### config.mk
export PLATFORM = asap7
export DESIGN_NAME = rr_grant_encoder
export DESIGN_NICKNAME = d
export VERILOG_FILES = /design/src/rtl/rr_grant_encoder.sv
export SDC_FILE = /design/constraint.sdc
export NUM_CORES = 1
export LEC_CHECK = 0
export CORE_AREA = 1 1 5.1 5.3
export CORNER = WC
export CTS_BUF_LIST = BUFx8_ASAP7_75t_R
export CTS_CLUSTER_DIAMETER = 25
export CTS_CLUSTER_SIZE = 16
export DETAILED_ROUTE_END_ITERATION = 12
export DIE_AREA = 0 0 6.1 6.3
export DONT_BUFFER_PORTS = 1
export PLACE_DENSITY = 0.43
export RECOVER_POWER = 50
export SKIP_CTS_REPAIR_TIMING = 1
export SLEW_MARGIN = 20
export SYNTH_ARGS = -nofsm -noshare
export SYNTH_HDL_FRONTEND = slang
export SYNTH_SLANG_ARGS = --single-unit
### constraint.sdc
# times in ps, capacitances in fF
create_clock -name clk -period 340 [get_ports clk]
set_input_delay 17 -clock clk [delete_from_list [all_inputs] [get_ports clk]]
set_output_delay 17 -clock clk [all_outputs]
set_load 2 [all_outputs]
### src/rtl/rr_grant_encoder.sv
// Round-robin arbiter with a binary-encoded grant, intended to drive a downstream
// index-to-one-hot decoder. Grants are held until release_i or an optional hold timeout.
module rr_grant_encoder #(
    parameter int ENCODE_WIDTH = 1,
    parameter int HOLD_MAX     = 0,
    localparam int DECODE_WIDTH = 1 << ENCODE_WIDTH
) (
    input  logic                    clk,
    input  logic                    rst,
    input  logic [DECODE_WIDTH-1:0] req,
    input  logic                    release_i,
    output logic [ENCODE_WIDTH-1:0] grant_idx,
    output logic                    grant_valid,
    output logic                    timeout
);

    typedef enum logic {IDLE, GRANT} state_t;

    localparam bit         TIMEOUT_EN = (HOLD_MAX != 0);
    localparam logic [7:0] HOLD_LAST  = 8'(HOLD_MAX - 1);

    state_t                  state_q, state_d;
    logic [ENCODE_WIDTH-1:0] ptr_q, ptr_d;
    logic [ENCODE_WIDTH-1:0] idx_d;
    logic                    valid_d;
    logic                    timeout_d;
    logic [7:0]              hold_cnt_q, hold_cnt_d;
    logic [ENCODE_WIDTH-1:0] arb_base;
    logic [ENCODE_WIDTH-1:0] winner;
    logic                    hold_expired;
    logic                    grant_end;

    // Scan downward so the last hit, i.e. the one closest to base, wins.
    function automatic logic [ENCODE_WIDTH-1:0] pick(
        input logic [ENCODE_WIDTH-1:0] base,
        input logic [DECODE_WIDTH-1:0] r
    );
        logic [ENCODE_WIDTH-1:0] cand;
        pick = base;
        for (int i = DECODE_WIDTH - 1; i >= 0; i--) begin
            cand = base + ENCODE_WIDTH'(i);
            if (r[cand]) pick = cand;
        end
    endfunction

    // A grant ending this edge re-arbitrates from the rotated pointer, not the stale one.
    assign arb_base     = (state_q == GRANT) ? grant_idx + ENCODE_WIDTH'(1) : ptr_q;
    assign winner       = pick(arb_base, req);
    assign hold_expired = TIMEOUT_EN && (hold_cnt_q == HOLD_LAST);
    assign grant_end    = release_i || hold_expired;

    always_comb begin
        // NOTE: every output of this block is defaulted first so no path leaves a latch.
        state_d    = state_q;
        ptr_d      = ptr_q;
        idx_d      = grant_idx;
        valid_d    = grant_valid;
        timeout_d  = 1'b0;
        hold_cnt_d = hold_cnt_q;
        unique case (state_q)
            IDLE: begin
                if (|req) begin
                    idx_d      = winner;
                    valid_d    = 1'b1;
                    hold_cnt_d = 8'd0;
                    state_d    = GRANT;
                end
            end
            GRANT: begin
                if (grant_end) begin
                    ptr_d     = grant_idx + ENCODE_WIDTH'(1);
                    timeout_d = hold_expired && !release_i;
                    if (|req) begin
                        idx_d      = winner;
                        hold_cnt_d = 8'd0;
                    end else begin
                        valid_d = 1'b0;
                        state_d = IDLE;
                    end
                end else if (hold_cnt_q != 8'hFF) begin
                    hold_cnt_d = hold_cnt_q + 8'd1;
                end
            end
            default: state_d = IDLE;
        endcase
    end

    always_ff @(posedge clk) begin
        // NOTE: state registers use non-blocking assignment so every flop samples pre-edge values.
        if (rst) begin
            state_q     <= IDLE;
            ptr_q       <= '0;
            grant_idx   <= '0;
            grant_valid <= 1'b0;
            timeout     <= 1'b0;
            hold_cnt_q  <= 8'd0;
        end else begin
            state_q     <= state_d;
            ptr_q       <= ptr_d;
            grant_idx   <= idx_d;
            grant_valid <= valid_d;
            timeout     <= timeout_d;
            hold_cnt_q  <= hold_cnt_d;
        end
    end

endmodule

==> metrics.md, run 1 <==
| Metric | Value |
|---|---|
| GRT M3 Usage | 0.03336 |
| Share of cells above drive strength 1 | 0.3824 |
| Pwr dens | 9441 nW/um2 |
| Initial Util | 0.1813 |
| Status | completed |
| Startpoint Class | flip-flop |
| Pre-CTS worst setup slack | 118.6 ps |
| Mapped cell area | 2.974 um2 |
| Largest net degree at the start of global routing | 7 |
| Post-route minimum period | 236.3 ps |
| Dpl cell area | 3.776 um2 |
| Clock Sinks | 4 |
| FMAX | 4232 MHz |
| Number of setup violations in the final report | 0 |
| Final Max Tran Viols | 0 |
| CTS root buf | BUFx8 |
| Die area | 38.43 um2 |
| Worst-Margin Slew | 66.74 ps |
| Total number of vias | 245 |
| Final ANT Viol Nets | 0 |
| Simple-gate share of the synthesized area | 0.1765 |
| H-Tree Depth | 1 |
| Core area | 16.40 um2 |
| Max-Cap Viols | 0 |
| Peak supply drop | 1.055 mV |
| Via density | 3.828 |
| Global placement routability congestion | 0.4573 |
| CTS tree | done |
| Hold Vio Cnt, Final | 0 |
| Mean Syn Cell Area | 0.1239 um2 |
| Cell variety after synth | 15 |
| Unrepaired setup endpoints after global routing | false |
| Final core utilization | 0.2960 |
| Combinational family with the most area after synthesis | compound AO/OA/AOI/OAI gates |
| Global Route M2 Usage | 0.02252 |
| Post-route fraction of the period consumed by the critical path | 0.6949 |
| Fraction of the mapped netlist area in adder cells | 0 |
| GRT M4 Usage | 0.009174 |
| Worst skew pair latency | 57 ps |
| Compound-gate portion of the synthesized area | 0.3088 |
| Leak | 47.77 nW |
| Fin worst setup slack | 103.7 ps |
| Setup crit end kind | flip-flop |
| PnR Total Power | 0.04584 mW |
| Critical setup path kind | flip-flop to flip-flop |
| Port bufs | 0 |
| DRT Wirelength | 66 um |
| Net Count, Synth | 29 |
| ANT cells | 0 |
| Relative slew slack | 0.7914 |
| Syn Inst Count | 24 |
| Gr usage total | 0.02212 |
| Max stage delay on crit path | 96 ps |
| Hpwl dp | 47.30 um |
| Die Span X | 6.100 um |
| Worst path cell trace | INVx1 -> AO21x1 -> AOI21x1 -> BUFx2 |
| 1st-pass router iterations | 2 |
| Avg WL per Cell | 1.031 um |
| IO Pins | 8 |
| Max Root-Sink Buffers | 2 |
| Setup TNS | 0 ps |
| Number of buffers created by CTS | 3 |
| Global-route wire length before repair | 87 um |
| Seq/Total Area, Yosys | 0.3922 |
| Num rows | 15 |
| Ys Warns | 1 |
| Vias in the first global route | 201 |
| Slowest cell on crit path | DFFHQNx1 |
| Finished Cell Area | 4.855 um2 |
| Worst Clk Skew | 0.5496 ps |
| Die span in y | 6.300 um |
| Worst Hold Class | primary input to flip-flop |
| Yosys reg bits | 4 |
| Post-layout nets | 41 |
| Area Overhead vs Synth | 63.25% |
| Crit Path Max Fanout | 5 |
| CP Data Required Time | 380 ps |
| Initial DRC count | 3 |
| XOR/XNOR share of the synthesized area | 0 |
| Layout fillers | 89 |
| Arr. time, crit path | 276 ps |
| Overflow after GRT | 0 |
| DRC | 0 |
| Clk slew on worst S/H paths | 13 ps |
| Gr busiest metal | M5 |
report_power, final:
part           switching (mW)  internal, mW  leakage [nW]  total, mW
clock                 0.00468        0.0232          9.90     0.0279
sequential           0.000669        0.0120          11.5     0.0127
combinational         0.00259       0.00261          26.4    0.00523
total                 0.00794        0.0378          47.8     0.0458
cells by family after synthesis:
logic type,Yosys count
AOI/OAI and AO/OA,8
buffers and inverters,6
and+or+nand+nor,5
DFF,4
other,1
routing by layer:
metal  part of all wire  vias up  routed length (um)
M7                    0        -                   0
M3                 0.55       19                  36
M1                    -       99                   -
M4                0.030       10                   2
M5                 0.20        0                  13
M6                    0        0                   0
M2                 0.21      117                  14
stage by stage:
| stage | cells | hold WS [ps] |
|---|---|---|
| after floorplan | 24 | 8.322 |
| after global placement | 53 | 9.333 |
| after detailed placement | 53 | 9.453 |
| after CTS | 56 | -51.71 |
| after global routing | 64 | 1.498 |
| final | 64 | 1.319 |
synthesized netlist by cell type:
cell | n | area [um2]
INVx1 | 3 | 0.1312
NOR3x1 | 1 | 0.1604
NOR2x1 | 2 | 0.1750
AND4x1 | 1 | 0.1021
AO21x1 | 3 | 0.2624
AOI21x1 | 1 | 0.1166
BUFx2 | 1 | 0.07290
INVx2 | 2 | 0.1166
TIELOx1 | 1 | 0.04374
OA211x2 | 1 | 0.1166
OA21x2 | 1 | 0.1021
OR3x1 | 1 | 0.08748
AOI221x1 | 1 | 0.2041
DFFHQNx1 | 4 | 1.166
OAI21x1 | 1 | 0.1166
worst max-delay path, delay by kind of cell, from the launching register on:
| family | cells | cell delay (ps) |
|---|---|---|
| flops | 1 | 96 |
| compound gates | 2 | 59 |
| buf+inv | 2 | 65 |
final cells by class:
class	instances	area, um2	area share
Timing Repair Buffer	8	0.5832	0.1201
Clock buffer	3	0.5249	0.1081
Sequential cell	4	1.166	0.2402
Tap cell	30	0.8748	0.1802
Inverter	5	0.2187	0.04505
Tie cell	1	0.04374	0.009009
Multi-Input combinational cell	13	1.443	0.2973
sequential cells by signal, indices dropped and copies added (netlist names):
name         count
grant_valid      1
state_q          1
ptr_q            1
grant_idx        1
cell usage in the layout (no fill, tap or decap):
cell type and instances:
OA211x2 1, AO21x1 3, OAI21x1 1, TIELOx1 1
OR3x1 1, OA21x2 1, AOI221x1 1, NOR3x1 1
NOR2x1 2, INVx1 5, BUFx8 3, BUFx2 8
DFFHQNx1 4, AND4x1 1, AOI21x1 1
path summary, 6_finish.rpt:
path | from | to | slack [ps] | depth (start not counted)
max | state_q | ptr_q | 104 | 4
min | req[1] | grant_idx | 1 | 3
max reg2reg | state_q | ptr_q | 104 | 4
min reg2reg | grant_idx | grant_idx | 108 | 2
No activity file was read; power rests on OpenSTA's default activity.
==> run 2: changes to the inputs <==
- PLACE_DENSITY: 0.43 -> 0.44
- clock period: 340 -> 200 ps (I/O delays scaled with it)
==> metrics.md, run 2 (same netlist as run 1, synthesis figures left out) <==
| Metric | Value |
|---|---|
| Hold Slack | 1.786 ps (was 1.319 ps) |
| Setup TNS | -26.80 ps (was 0 ps) |
| Hold_sp | rst (was req[1]) |
| Post-route fraction of the period consumed by the critical path | 1.087 (was 0.6949) |
| PnR Total Power | 0.07969 mW (was 0.04584 mW) |
| Dpl cells | 56 (was 53) |
| Final non-filler cell total | 65 (was 64) |
| Status | finished with violations (was completed) |
| CTS root buf | BUFx8 (unchanged) |
| Worst reg-to-reg path cell count | 2 (was 4) |
| Leak | 53.03 nW (was 47.77 nW) |
| Critical setup path kind | flip-flop to flip-flop (unchanged) |
| Arr. time, crit path | 254 ps (was 276 ps) |
| Hpwl dp | 53.50 um (was 47.30 um) |
| Failing checks | setup timing |
| Startpoint Class | flip-flop (unchanged) |
| Avg WL per Cell | 1.046 um (was 1.031 um) |
| Clk slew on worst S/H paths | 13 ps (about the same) |
| Worst Clk Skew | 0.5388 ps (was 0.5496 ps) |
| H-Tree Depth | 1 (unchanged) |
| Switching fraction of total power | 0.1814 (was 0.1733) |
| Number of setup violations in the final report | 4 (was 0) |
| Worst skew pair latency | 57 ps (about the same) |
| DRC | 0 (unchanged) |
| Min-Delay Endpoint | ptr_q (was grant_idx) |
| ANT cells | 0 (unchanged) |
| IO Pins | 8 (unchanged) |
| Fin worst setup slack | -17.39 ps (was 103.7 ps) |
| RR Endpoint | grant_idx (was ptr_q) |
| Initial DRC count | 16 (was 3) |
| Post-layout nets | 42 (was 41) |
| Hold Vio Cnt, Final | 0 (unchanged) |
| FMAX | 4600 MHz (was 4232 MHz) |
| Initial Util | 0.1813 (unchanged) |
| 1st-pass router iterations | 2 (unchanged) |
| Sequential power share | 0.272 (was 0.277) |
| Via density | 3.938 (was 3.828) |
| Max-Cap Viols | 0 (unchanged) |
| DRT Wirelength | 68 um (was 66 um) |
| Finished Cell Area | 5.045 um2 (was 4.855 um2) |
| Worst-Margin Slew | 79.46 ps (was 66.74 ps) |
| Number of buffers created by CTS | 3 (unchanged) |
| Share of cells above drive strength 1 | 0.4571 (was 0.3824) |
| Worst Hold Class | primary input to flip-flop (unchanged) |
| Internal cell power | 0.06518 mW (was 0.03785 mW) |
| Max Root-Sink Buffers | 2 (unchanged) |
| Area Overhead vs Synth | 69.63% (was 63.25%) |
| Overflow after GRT | 0 (unchanged) |
| Gr usage total | 0.02423 (was 0.02212) |
| Post-route minimum period | 217.4 ps (was 236.3 ps) |
| GRT M3 Usage | 0.03743 (was 0.03336) |
| Die span in y | 6.300 um (unchanged) |
| Gr busiest metal | M3 (was M5) |
| Final core utilization | 0.3076 (was 0.2960) |
| Die Span X | 6.100 um (unchanged) |
| Relative slew slack | 0.7517 (was 0.7914) |
| Pre-CTS worst setup slack | -22.62 ps (was 118.6 ps) |
| Final Max Tran Viols | 0 (unchanged) |
| Dpl cell area | 3.995 um2 (was 3.776 um2) |
| Clock Sinks | 4 (unchanged) |
| Setup crit end kind | flip-flop (unchanged) |
| Final ANT Viol Nets | 0 (unchanged) |
| Global-route wire length before repair | 97 um (was 87 um) |
| Net Switching | 0.01446 mW (was 0.007943 mW) |
| Commonest non-fill, non-tap cell in the layout | BUFx2 (unchanged) |
| Reg2reg start | state_q (unchanged) |
| Peak supply drop | 2.363 mV (was 1.055 mV) |
| CTS tree | done (unchanged) |
| Hold depth | 3 (unchanged) |
| GRT M4 Usage | 0.02408 (was 0.009174) |
| Port bufs | 0 (unchanged) |
| CP Data Required Time | 237 ps (was 380 ps) |
| Crit Path Max Fanout | 5 (unchanged) |
| Core area | 16.40 um2 (unchanged) |
| Num rows | 15 (unchanged) |
| Die area | 38.43 um2 (unchanged) |
| Vias in the first global route | 232 (was 201) |
| Global Route M2 Usage | 0.03170 (was 0.02252) |
| Combinational Power Share | 0.129 (was 0.114) |
| Pwr dens | 15800 nW/um2 (was 9441 nW/um2) |
| Unrepaired setup endpoints after global routing | true (was false) |
| Most frequent cells in the layout | BUFx2, DFFHQNx1, INVx1, AO21x1, BUFx8 (was BUFx2, INVx1, DFFHQNx1) |
| Global placement routability congestion | 0.4577 (was 0.4573) |
| Largest net degree at the start of global routing | 7 (unchanged) |
| Total number of vias | 256 (was 245) |
| Worst R2R Setup Slack | -17 ps (was 104 ps) |
| Clk pwr share | 0.599 (was 0.609) |
run 2: cell count changes in the layout (fill, tap and decap cells not counted), sizes merged:
| cell | previous run | this run |
|---|---|---|
| BUF | 11 | 12 |
run 2: area by class of cell:
| cell class | count | area, um2 |
|---|---|---|
| clock buffer | 3 | 0.5249 |
| fill | 91 | 11.36 |
| inverter | 5 | 0.2479 |
| multi-input combinational | 13 | 1.443 |
| sequential | 4 | 1.166 |
| tap | 30 | 0.8748 |
| tie | 1 | 0.04374 |
| timing repair buffer | 9 | 0.7436 |
run 2: power by group through the flow:
stage	Clock, mW	Combinational (mW)	Sequential (mW)
global placement	0	0.00701	0.0219
floorplan	0	0.00572	0.0219
global route	0.0493	0.0107	0.0218
finish	0.0477	0.0103	0.0217
CTS	0.0482	0.00725	0.0216
detailed placement	0	0.00724	0.0220
run 2: routing by layer:
metal  wire length, um  share of wire  up-vias
M1                   -              -      101
M4                   7           0.10        8
M3                  32           0.47       15
M5                   5          0.074        0
M2                  23           0.34      132
M7                   0              0        -
M6                   0              0        0
run 2: worst max-delay path by stage:
stage                 start         to  slack (ps)  cells past startpoint
floorplan           state_q  grant_idx         -11                      2
global placement    state_q  grant_idx         -17                      2
detailed placement  state_q  grant_idx         -23                      2
CTS                 state_q  grant_idx         -17                      2
global route        state_q  grant_idx         -23                      2
finish              state_q  grant_idx         -17                      2
run 2: critical path: stages, from the launching register on:
cell and delay, ps:
DFFHQNx1 102, OA211x2 76, NOR3x1 19
==> run 3: changes to the inputs <==
- CORE_AREA: 1 1 5.1 5.3 -> 1.2 1.2 5.3 5.5
- DIE_AREA: 0 0 6.1 6.3 -> 0 0 6.5 6.7
- PLACE_DENSITY: 0.44 -> 0.43
- clock period: 200 -> 273 ps (I/O delays scaled with it)
==> metrics.md, run 3 (same netlist as run 1, synthesis figures left out) <==
| Metric | Value |
|---|---|
| Num rows | 15 (unchanged) |
| Initial Util | 0.1813 (unchanged) |
| Hold Vio Cnt, Final | 1 (was 0) |
| Startpoint Class | flip-flop (unchanged) |
| Critical setup path kind | flip-flop to flip-flop (unchanged) |
| Internal cell power | 0.04714 mW (was 0.06518 mW) |
| Hold depth | 3 (unchanged) |
| Total number of vias | 267 (was 256) |
| CTS tree | done (unchanged) |
| Pwr dens | 11850 nW/um2 (was 15800 nW/um2) |
| Worst Hold Class | primary input to flip-flop (unchanged) |
| FMAX | 4169 MHz (was 4600 MHz) |
| M3 wire length | 32 um (unchanged) |
| Net Switching | 0.01033 mW (was 0.01446 mW) |
| Die area | 43.55 um2 (was 38.43 um2) |
| Max Root-Sink Buffers | 2 (unchanged) |
| Die Span X | 6.500 um (was 6.100 um) |
| Most frequent cells in the layout | BUFx2, INVx1, DFFHQNx1 (was BUFx2, DFFHQNx1, INVx1, AO21x1, BUFx8) |
| Crit Path Max Fanout | 5 (unchanged) |
| DRT Wirelength | 62 um (was 68 um) |
| Final non-filler cell total | 64 (was 65) |
| Switching fraction of total power | 0.1797 (was 0.1814) |
| Share of cells above drive strength 1 | 0.3824 (was 0.4571) |
| Clk slew on worst S/H paths | 13 ps (about the same) |
| Final Max Tran Viols | 0 (unchanged) |
| M2 wire length | 16 um (was 23 um) |
| Gr usage total | 0.01878 (was 0.02423) |
| Highest metal used | M5 (unchanged) |
| IO Pins | 8 (unchanged) |
| Relative slew slack | 0.7653 (was 0.7517) |
| Clock Sinks | 4 (unchanged) |
| ANT cells | 0 (unchanged) |
| Sequential power share | 0.276 (was 0.272) |
| M4 wire len | 4 um (was 7 um) |
| Number of setup violations in the final report | 0 (was 4) |
| Worst Clk Skew | 0.8048 ps (was 0.5388 ps) |
| Number of buffers created by CTS | 3 (unchanged) |
| Vias in the first global route | 242 (was 232) |
| Clk pwr share | 0.612 (was 0.599) |
| Post-route minimum period | 239.8 ps (was 217.4 ps) |
| Final ANT Viol Nets | 0 (unchanged) |
| Worst reg-to-reg path cell count | 4 (was 2) |
| Unrepaired setup endpoints after global routing | false (was true) |
| Combinational Power Share | 0.111 (was 0.129) |
| Area Overhead vs Synth | 63.25% (was 69.63%) |
| CP Data Required Time | 313 ps (was 237 ps) |
| Port bufs | 0 (unchanged) |
| Status | finished with violations (unchanged) |
| Hpwl dp | 47.10 um (was 53.50 um) |
| Global placement routability congestion | 0.4467 (was 0.4577) |
| Largest net degree at the start of global routing | 7 (unchanged) |
| Commonest non-fill, non-tap cell in the layout | BUFx2 (unchanged) |
| Arr. time, crit path | 280 ps (was 254 ps) |
| Avg WL per Cell | 0.9688 um (was 1.046 um) |
| Post-route fraction of the period consumed by the critical path | 0.8785 (was 1.087) |
| Hold_sp | release_i (was rst) |
| 1st-pass router iterations | 1 (was 2) |
| Max-Cap Viols | 0 (unchanged) |
| CTS root buf | BUFx8 (unchanged) |
| Via density | 4.172 (was 3.938) |
| Global-route wire length before repair | 88 um (was 97 um) |
| Core area | 16.40 um2 (unchanged) |
| Hold Slack | -1.063 ps (was 1.786 ps) |
| Worst skew pair latency | 57 ps (about the same) |
| Initial DRC count | 0 (was 16) |
| Failing checks | hold timing (was setup timing) |
| Post-layout nets | 41 (was 42) |
| Worst setup path start | state_q (unchanged) |
| Peak supply drop | 2.513 mV (was 2.363 mV) |
| PnR Total Power | 0.05752 mW (was 0.07969 mW) |
| Dpl cells | 53 (was 56) |
| Die span in y | 6.700 um (was 6.300 um) |
| Reg2reg start | state_q (unchanged) |
| Leak | 47.77 nW (was 53.03 nW) |
| Setup TNS | 0 ps (was -26.80 ps) |
| Worst-Margin Slew | 75.12 ps (was 79.46 ps) |
| Dpl cell area | 3.776 um2 (was 3.995 um2) |
| Setup crit end kind | flip-flop (unchanged) |
| DRC | 0 (unchanged) |
| Overflow after GRT | 0 (unchanged) |
| H-Tree Depth | 1 (unchanged) |
| Finished Cell Area | 4.855 um2 (was 5.045 um2) |
[run 3: routing by layer]
layer,vias to the layer above,track usage
M5,0,0.02984
M1,99,-
M4,13,0.01164
M6,0,0
M2,142,0.02129
M7,-,0
M3,13,0.03354
[run 3: layout make-up]
class / instances / area, um2
Fill cell: 87 / 11.55
Multi-Input combinational cell: 13 / 1.443
Sequential cell: 4 / 1.166
Tap cell: 30 / 0.8748
Timing Repair Buffer: 8 / 0.5832
Clock buffer: 3 / 0.5249
Inverter: 5 / 0.2187
Tie cell: 1 / 0.04374
[run 3: worst paths after layout]
check         endpoint  slack, ps
max              ptr_q         33
min          grant_idx         -1
max reg2reg      ptr_q         33
min reg2reg  grant_idx        112
[run 3: through the flow]
stage               setup WS, ps    util
floorplan                  58.76       -
global placement           51.75  0.2302
detailed placement         48.70  0.2302
CTS                        52.79  0.2622
global route               21.75  0.2960
finish                     33.16  0.2960
[run 3: critical path: stages, from the launching register on]
cell	delay [ps]
DFFHQNx1	99
INVx1	36
AO21x1	42
AOI21x1	17
BUFx2	28
[run 3: power by group through the flow]
| stage | clock, mW | sequential [mW] | combinational, mW |
|---|---|---|---|
| floorplan | 0 | 0.0161 | 0.00420 |
| global placement | 0 | 0.0162 | 0.00421 |
| detailed placement | 0 | 0.0162 | 0.00434 |
| CTS | 0.0354 | 0.0160 | 0.00431 |
| global route | 0.0371 | 0.0160 | 0.00678 |
| finish | 0.0352 | 0.0159 | 0.00640 |
